[config.mk]
export PLATFORM = asap7
export DESIGN_NAME = regfile_wb_arbiter
export DESIGN_NICKNAME = d
export VERILOG_FILES = /design/src/rtl/regfile_pkg.sv /design/src/rtl/rr_arbiter2.sv /design/src/rtl/regfile_wb_arbiter.sv
export SDC_FILE = /design/constraint.sdc
export NUM_CORES = 1
export LEC_CHECK = 0
export ABC_CLOCK_PERIOD_IN_PS = 725
export BUFFER_PORTS_ARGS = -buffer_cell BUFx4_ASAP7_75t_R
export CAP_MARGIN = 25
export CORE_MARGIN = 1
export CORE_UTILIZATION = 30
export CORNER = TC
export CTS_BUF_LIST = BUFx4_ASAP7_75t_R
export DETAILED_ROUTE_END_ITERATION = 8
export PLACE_DENSITY = 0.59
export REMOVE_ABC_BUFFERS = 1
export SLEW_MARGIN = 10
export SYNTH_ARGS = -nofsm -noshare
export SYNTH_HDL_FRONTEND = slang
export SYNTH_HIERARCHICAL = 1
export SYNTH_MINIMUM_KEEP_SIZE = 0
export SYNTH_SLANG_ARGS = --single-unit
export TNS_END_PERCENT = 50
[constraint.sdc]
# times in ps, capacitances in fF
create_clock -name clock -period 725 [get_ports clock]
set_clock_uncertainty 20 [all_clocks]
set_input_delay 145 -clock clock [delete_from_list [all_inputs] [get_ports clock]]
set_output_delay 145 -clock clock [all_outputs]
set_load 1 [all_outputs]
[src/rtl/regfile_pkg.sv]
// Shared register-file types and constants for the writeback path.
package regfile_pkg;

  localparam int REG_ADDR_W = 6;
  localparam int REG_DATA_W = 32;

  typedef enum logic {
    WB_ALU = 1'b0,
    WB_MEM = 1'b1
  } wb_req_e;

endpackage

[src/rtl/rr_arbiter2.sv]
// Two-way round-robin grant: on a tie the requester not granted last wins.
module rr_arbiter2
  import regfile_pkg::*;
(
  input  logic [1:0] req_i,
  input  wb_req_e    last_i,
  output logic [1:0] gnt_o
);

  // bit 0 = ALU, bit 1 = MEM
  always_comb begin
    gnt_o = 2'b00;
    unique case (1'b1)
      (req_i == 2'b11): gnt_o = (last_i == WB_ALU) ? 2'b10 : 2'b01;
      (req_i == 2'b01): gnt_o = 2'b01;
      (req_i == 2'b10): gnt_o = 2'b10;
      default:          gnt_o = 2'b00;
    endcase
  end

endmodule

[src/rtl/regfile_wb_arbiter.sv]
// Shares the register-file write port between ALU and load writeback.
// Option: REGFILE_WB_ZERO_PROTECT_EN makes register 0 unwritable.
module regfile_wb_arbiter
  import regfile_pkg::*;
#(
  parameter int ADDR_W = REG_ADDR_W,
  parameter int DATA_W = REG_DATA_W,
  parameter int CNT_W  = 16
) (
  input  logic              clock,
  input  logic              reset_n,
  input  logic              alu_valid,
  output logic              alu_ready,
  input  logic [ADDR_W-1:0] alu_addr,
  input  logic [DATA_W-1:0] alu_data,
  input  logic              mem_valid,
  output logic              mem_ready,
  input  logic [ADDR_W-1:0] mem_addr,
  input  logic [DATA_W-1:0] mem_data,
  output logic              write,
  output logic [ADDR_W-1:0] rd_addr,
  output logic [DATA_W-1:0] data_in,
  input  logic [ADDR_W-1:0] rs_addr,
  input  logic [ADDR_W-1:0] rt_addr,
  output logic              rs_fwd,
  output logic              rt_fwd,
  output logic [CNT_W-1:0]  contention_count
);

  logic              write_q, write_d;
  logic [ADDR_W-1:0] rd_addr_q, rd_addr_d;
  logic [DATA_W-1:0] data_q, data_d;
  logic [CNT_W-1:0]  cnt_q, cnt_d;
  wb_req_e           last_q, last_d;

  logic [1:0]        req, gnt;
  logic              xfer;
  logic [ADDR_W-1:0] sel_addr;
  logic [DATA_W-1:0] sel_data;
  logic              fwd_ok;

  // Requests are masked in reset so nothing is accepted and they stay held.
  assign req = {mem_valid, alu_valid} & {2{reset_n}};

  rr_arbiter2 u_arb (
    .req_i  (req),
    .last_i (last_q),
    .gnt_o  (gnt)
  );

  assign alu_ready = gnt[0];
  assign mem_ready = gnt[1];
  assign xfer      = |gnt;
  assign sel_addr  = gnt[1] ? mem_addr : alu_addr;
  assign sel_data  = gnt[1] ? mem_data : alu_data;

  always_comb begin
    write_d   = 1'b0;
    rd_addr_d = rd_addr_q;
    data_d    = data_q;
    last_d    = last_q;
    cnt_d     = cnt_q;
    if (xfer) begin
`ifdef REGFILE_WB_ZERO_PROTECT_EN
      write_d = (sel_addr != '0);
`else
      write_d = 1'b1;
`endif
      rd_addr_d = sel_addr;
      data_d    = sel_data;
      last_d    = gnt[1] ? WB_MEM : WB_ALU;
    end
    if (alu_valid && mem_valid && (cnt_q != '1)) begin
      cnt_d = cnt_q + CNT_W'(1);
    end
  end

  always_ff @(posedge clock) begin
    if (!reset_n) begin
      write_q   <= 1'b0;
      rd_addr_q <= '0;
      data_q    <= '0;
      cnt_q     <= '0;
      last_q    <= WB_ALU;
    end else begin
      write_q   <= write_d;
      rd_addr_q <= rd_addr_d;
      data_q    <= data_d;
      cnt_q     <= cnt_d;
      last_q    <= last_d;
    end
  end

`ifdef REGFILE_WB_ZERO_PROTECT_EN
  assign fwd_ok = write_q && (rd_addr_q != '0);
`else
  assign fwd_ok = write_q;
`endif

  assign rs_fwd           = fwd_ok && (rd_addr_q == rs_addr);
  assign rt_fwd           = fwd_ok && (rd_addr_q == rt_addr);
  assign write            = write_q;
  assign rd_addr          = rd_addr_q;
  assign data_in          = data_q;
  assign contention_count = cnt_q;

endmodule

==> out/qor.yml, run 1 <==
synth_common_cells: "INVx1, DFFHQNx1, AND2x2, NOR2x1, OA211x2"
gr-total-overflow: 0
core_area_um2: 155.6
synth_area_um2: 47.40
status: "finished, final reports clean"
synthTopCellsByArea: "DFFHQNx1, OA211x2, AND2x2, NOR2x1, OR3x1"
die_area_um2: 212.3
seq_area_frac_synth: 0.3445
pin_count: 151
rsz0062_at_grt: "false"
antenna_cells: 0
ys_ff_latch: 56
multi_input_comb_area_um2: 26.01
rows: 46
die_y_um: 14.57
p_per_area_mw_per_mm2: 3162
ys_warn_count: 33
critical_path_required_ps: 560
floorplan.initialDensity: 0.3046
final-seq-area_um2: 16.33
grt_usage: 0.07010
synth_comb_area_leader: "simple AND/OR/NAND/NOR gates"
swShare: 0.2616
layout-drive-gt1-share: 0.5303
clock_power_share: 0.207
syn_to_final_growth_pct: 36.17
synth_flop_cell: "DFFHQNx1"
drt_iter0_drc: 70
switchingPower_mw: 0.05339
crit_path_cell_trace: "BUFx4, AND2x2, INVx2, AOI21x1, BUFx4"
cts.path.max_buffers: 2
fillers: 817
max_stage_delay_ps: 54
async_reset_ff_frac: 0
antenna_left: 0
die-width_um: 14.57
routed_wirelength_um: 1226
tightest_slew_ps: 178.6
critPathLaunchType: "primary input"
avgRoutedWirePerCell_um: 1.977
postCtsHoldBufs: 0
hold_viol_final: 0
slew-limit-headroom: 0.4420
synth_cells: 394
critPathSlowestCell: "AOI21x1"
drt_first_pass_iters: 3
drv_cap: 0
min_period_ps: 519.9
grt_pass1_vias: 3878
drc: 0
cpMostUsedCell: "BUFx4"
critPathCapture: "mem_ready"
root_buffer: "BUFx4"
r2r-start: "contention_count[0]$_SDFFE_PN0P_"
numClockSinks: 56
avgSynthCellArea_um2: 0.1203
grt_first_pass_wirelength_um: 1910
vias: 3873
fin_crit_sh: 0.7171
synth-compound-area-share: 0.1593
total_power_mw: 0.2041
worstHoldPathType: "reg2reg"
vias_per_cell: 6.247
synthDistinctLibCells: 29
post_dp_cell_area_um2: 63.92
grt_start_max_net_pins: 59
cp_max_fo: 58
p_leak_nw: 62.74
r2r_setup_slack_ps: 347
crit_type: "in2out"
io_buffers: 150
yosys.area.top_type: "DFFHQNx1"
synth_xor_area_frac: 0.04060
cts_tree: "done"
insertion_delay_ps: 61
drv_slew: 0
intPower_mw: 0.1506
design_area_um2: 64.55
pwr-share-seq: 0.502
synth-simple-area-share: 0.3488
pwr-share-comb: 0.291
crit_path_start: "reset_n"
cts-htree-levels: 2
max_freq_ghz: 1.923
gp_congestion: 0.5625
yosysMostFrequentCell: "INVx1"
setup_viol: 0
cts_inserted_buffers: 5
synth_top_area_frac: 0.3445
cp-end-kind: "primary output"
tns_ps: 0
postCtsSetupBuffers: 0
vdd.ir_drop.worst_mv: 1.010
cts.clk_slew.worst_paths_ps: 30
synth_adder_area_share: 0
dp_cells: 613
reg2regPathDepth: 4
layout.nets: 620
arrival_ps: 355
instances_no_fill: 620
cts_resized: 0
dp.final_hpwl_um: 953.3
r2r-end: "contention_count[1]$_SDFFE_PN0P_"
==> cells in the final DEF, fill, tap and decap left out, types with 5 or more instances in the layout <==
cell type | Yosys | final
NOR3x1 | 6 | 6
DFFHQNx1 | 56 | 56
AND3x1 | 7 | 7
AOI21x1 | 5 | 5
AND2x2 | 46 | 46
NOR2x1 | 46 | 46
AND4x1 | 7 | 7
BUFx4 | 0 | 155
XOR2x2 | 12 | 12
INVx1 | 58 | 58
OA211x2 | 42 | 42
OR3x1 | 40 | 40
NAND2x1 | 6 | 6
OA21x2 | 6 | 6
==> flip-flops by register name, summed over array words and instances (netlist names) <==
name,flops
last_q,1
data_in,32
contention_count,16
write,1
rd_addr,6
==> worst max-delay path, delay by kind of cell <==
kind	cells	cell delay, ps
AOI/OAI and AO/OA	1	54
buffers and inverters	3	106
and+or+nand+nor	1	34
==> layout make-up <==
| type | count | area share |
|---|---|---|
| well taps | 92 | 0.04156 |
| flip-flops and latches | 56 | 0.2530 |
| clock inverters | 2 | 0.001807 |
| clock buffers | 5 | 0.007906 |
| repair buffers | 156 | 0.2525 |
| multi-input cells | 250 | 0.4030 |
| inverters | 59 | 0.04021 |
==> per-layer routing <==
layer  share of wire  wire [um]  global-route usage
M4              0.12        147             0.03066
M7                 0          0                   0
M6                 0          0                   0
M5             0.052         64             0.02455
M2              0.41        508              0.1690
M3              0.41        507              0.1212
==> how the worst min path moves through the flow <==
stage	startpoint	endpoint	cells past startpoint
global placement	contention_count[2]$_SDFFE_PN0P_	contention_count[2]$_SDFFE_PN0P_	1
CTS	contention_count[2]$_SDFFE_PN0P_	contention_count[2]$_SDFFE_PN0P_	1
global route	contention_count[2]$_SDFFE_PN0P_	contention_count[2]$_SDFFE_PN0P_	1
detailed placement	contention_count[2]$_SDFFE_PN0P_	contention_count[2]$_SDFFE_PN0P_	1
finish	contention_count[2]$_SDFFE_PN0P_	contention_count[2]$_SDFFE_PN0P_	1
floorplan	contention_count[2]$_SDFFE_PN0P_	contention_count[2]$_SDFFE_PN0P_	1
==> power groups by stage <==
stage | combinational [mW] | sequential, mW | clock [mW]
after floorplan | 0.0312 | 0.106 | 0
after global placement | 0.0583 | 0.106 | 0
after detailed placement | 0.0598 | 0.106 | 0
after CTS | 0.0600 | 0.103 | 0.0436
after global routing | 0.0623 | 0.103 | 0.0463
final | 0.0594 | 0.103 | 0.0422
==> cells by family after synthesis <==
logic type / after synthesis
AOI/OAI and AO/OA: 62
xor gates and xnor gates: 12
buffers and inverters: 88
and+or+nand+nor: 176
DFF: 56
==> metrics by stage <==
step	utilization	setup slack, ps	hold slack, ps
after global placement	0.4067	204.2	37.34
after floorplan	-	228.8	33.94
final	0.4148	205.1	36.47
after global routing	0.4148	194.3	38.69
after CTS	0.4148	203.7	36.38
after detailed placement	0.4108	203.5	36.99
Power figures use the tool's default switching activity.
==> run 2: changes to the inputs <==
- ABC_CLOCK_PERIOD_IN_PS: 725 -> 470
- PLACE_DENSITY: 0.59 -> 0.61
- clock period: 725 -> 470 ps (I/O delays scaled with it)
==> out/qor.yml, run 2 (synthesis gave the netlist of run 1 again) <==
rows: 46
drc: 0
crit_path_cell_trace: "XOR2x2, AND4x1, AND4x1, BUFx4"
syn_to_final_growth_pct: 36.17
drv_slew: 0
floorplan.initialDensity: 0.3046
grt_use_m4: 0.03010
dp_cells: 617
slew-limit-headroom: 0.5618
p_leak_nw: 62.50
cts_resized: 0
cts.clk_slew.worst_paths_ps: 31
grt_first_pass_wirelength_um: 1908
min_period_ps: 373.9
critical_path_required_ps: 356
cpMostUsedCell: "AND4x1"
final_cell_mix: "BUFx4, INVx1, DFFHQNx1, AND2x2, NOR2x1"
io_buffers: 150
vias: 3977
cts.path.max_buffers: 2
cts-htree-levels: 2
critPathLaunchType: "flip-flop"
crit_path_start: "rd_addr[1]$_SDFFE_PN0P_"
p_per_area_mw_per_mm2: 4887
post_dp_cell_area_um2: 63.86
design_area_um2: 64.55
die-width_um: 14.57
core_area_um2: 155.6
status: "finished, final reports clean"
die_y_um: 14.57
die_area_um2: 212.3
hold_start: "contention_count[2]$_SDFFE_PN0P_"
instances_no_fill: 625
arrival_ps: 260
busiest_layer: "M2"
postCtsHoldBufs: 0
vias_per_cell: 6.363
routed_wirelength_um: 1233
layout-drive-gt1-share: 0.5347
max_stage_delay_ps: 72
drt_first_pass_iters: 4
r2r-start: "contention_count[8]$_SDFFE_PN0P_"
tightest_slew_ps: 140.2
max_freq_ghz: 2.675
grt_pass1_vias: 3938
pin_count: 151
vdd.ir_drop.worst_mv: 1.479
fin_crit_sh: 0.7955
antenna_cells: 0
rsz0062_at_grt: "false"
cts_tree: "done"
grt_usage: 0.07092
cp-end-kind: "primary output"
avgRoutedWirePerCell_um: 1.973
antenna_left: 0
insertion_delay_ps: 61
tns_ps: 0
dp.final_hpwl_um: 952.6
numClockSinks: 56
crit_type: "reg2out"
gr-usage-m3: 0.1267
crit_buf_inv: 1
drv_cap: 0
layout.nets: 624
grt_util_m2: 0.1686
final_common_cell: "BUFx4"
cp_max_fo: 4
worstHoldPathType: "reg2reg"
gr-total-overflow: 0
grt_start_max_net_pins: 42
root_buffer: "BUFx4"
critPathTopFamily: "flip-flops"
cts_inserted_buffers: 5
critPathSlowestCell: "DFFHQNx1"
hold_viol_final: 0
setup_viol: 0
postCtsSetupBuffers: 0
drt_iter0_drc: 132
gp_congestion: 0.5499
fillers: 816
largest_reg_flops: 32
==> run 2: cell count changes in the layout (fill, tap and decap cells not counted) <==
cell	previous run	this run
BUFx3	4	9
BUFx16f	2	0
BUFx6f	0	1
INVx2	3	4
==> run 2: power by group <==
part	total, mW	leakage, nW	switching, mW	internal (mW)
combinational	0.0905	49.2	0.0305	0.0600
clock	0.0669	0.750	0.0457	0.0212
sequential	0.158	12.5	0.00721	0.151
total	0.315	62.5	0.0834	0.232
==> run 2: through the flow <==
step | setup slack (ps) | util | power, mW | hold WS, ps
after floorplan | 24.78 | - | 0.2113 | 33.94
after global placement | 91.90 | 0.4104 | 0.2547 | 37.88
after detailed placement | 88.39 | 0.4104 | 0.2551 | 38.31
after CTS | 92.33 | 0.4148 | 0.3189 | 37.56
after global routing | 84.94 | 0.4148 | 0.3261 | 41.87
final | 96.10 | 0.4148 | 0.3154 | 38.50
==> run 2: layout make-up <==
cell class	count	area, um2	area share
Clock buffer	5	0.5103	0.007906
Clock inverter	3	0.1750	0.002711
Inverter	59	2.595	0.04021
Multi-Input combinational cell	250	26.01	0.4030
Sequential cell	56	16.33	0.2530
Tap cell	92	2.683	0.04156
Timing Repair Buffer	160	16.24	0.2516
==> run 2: final timing paths <==
path | to | slack (ps) | cells after the start
worst max-delay path | rt_fwd | 96 | 4
worst min-delay path | contention_count[2]$_SDFFE_PN0P_ | 38 | 1
worst max register to register | contention_count[5]$_SDFFE_PN0P_ | 116 | 5
worst min register to register | contention_count[2]$_SDFFE_PN0P_ | 38 | 1
==> run 2: routing by layer <==
| metal | wire length (um) | vias to the layer above |
|---|---|---|
| M4 | 152 | 66 |
| M2 | 511 | 2049 |
| M7 | 0 | - |
| M1 | - | 1574 |
| M6 | 0 | 0 |
| M5 | 58 | 0 |
| M3 | 511 | 288 |
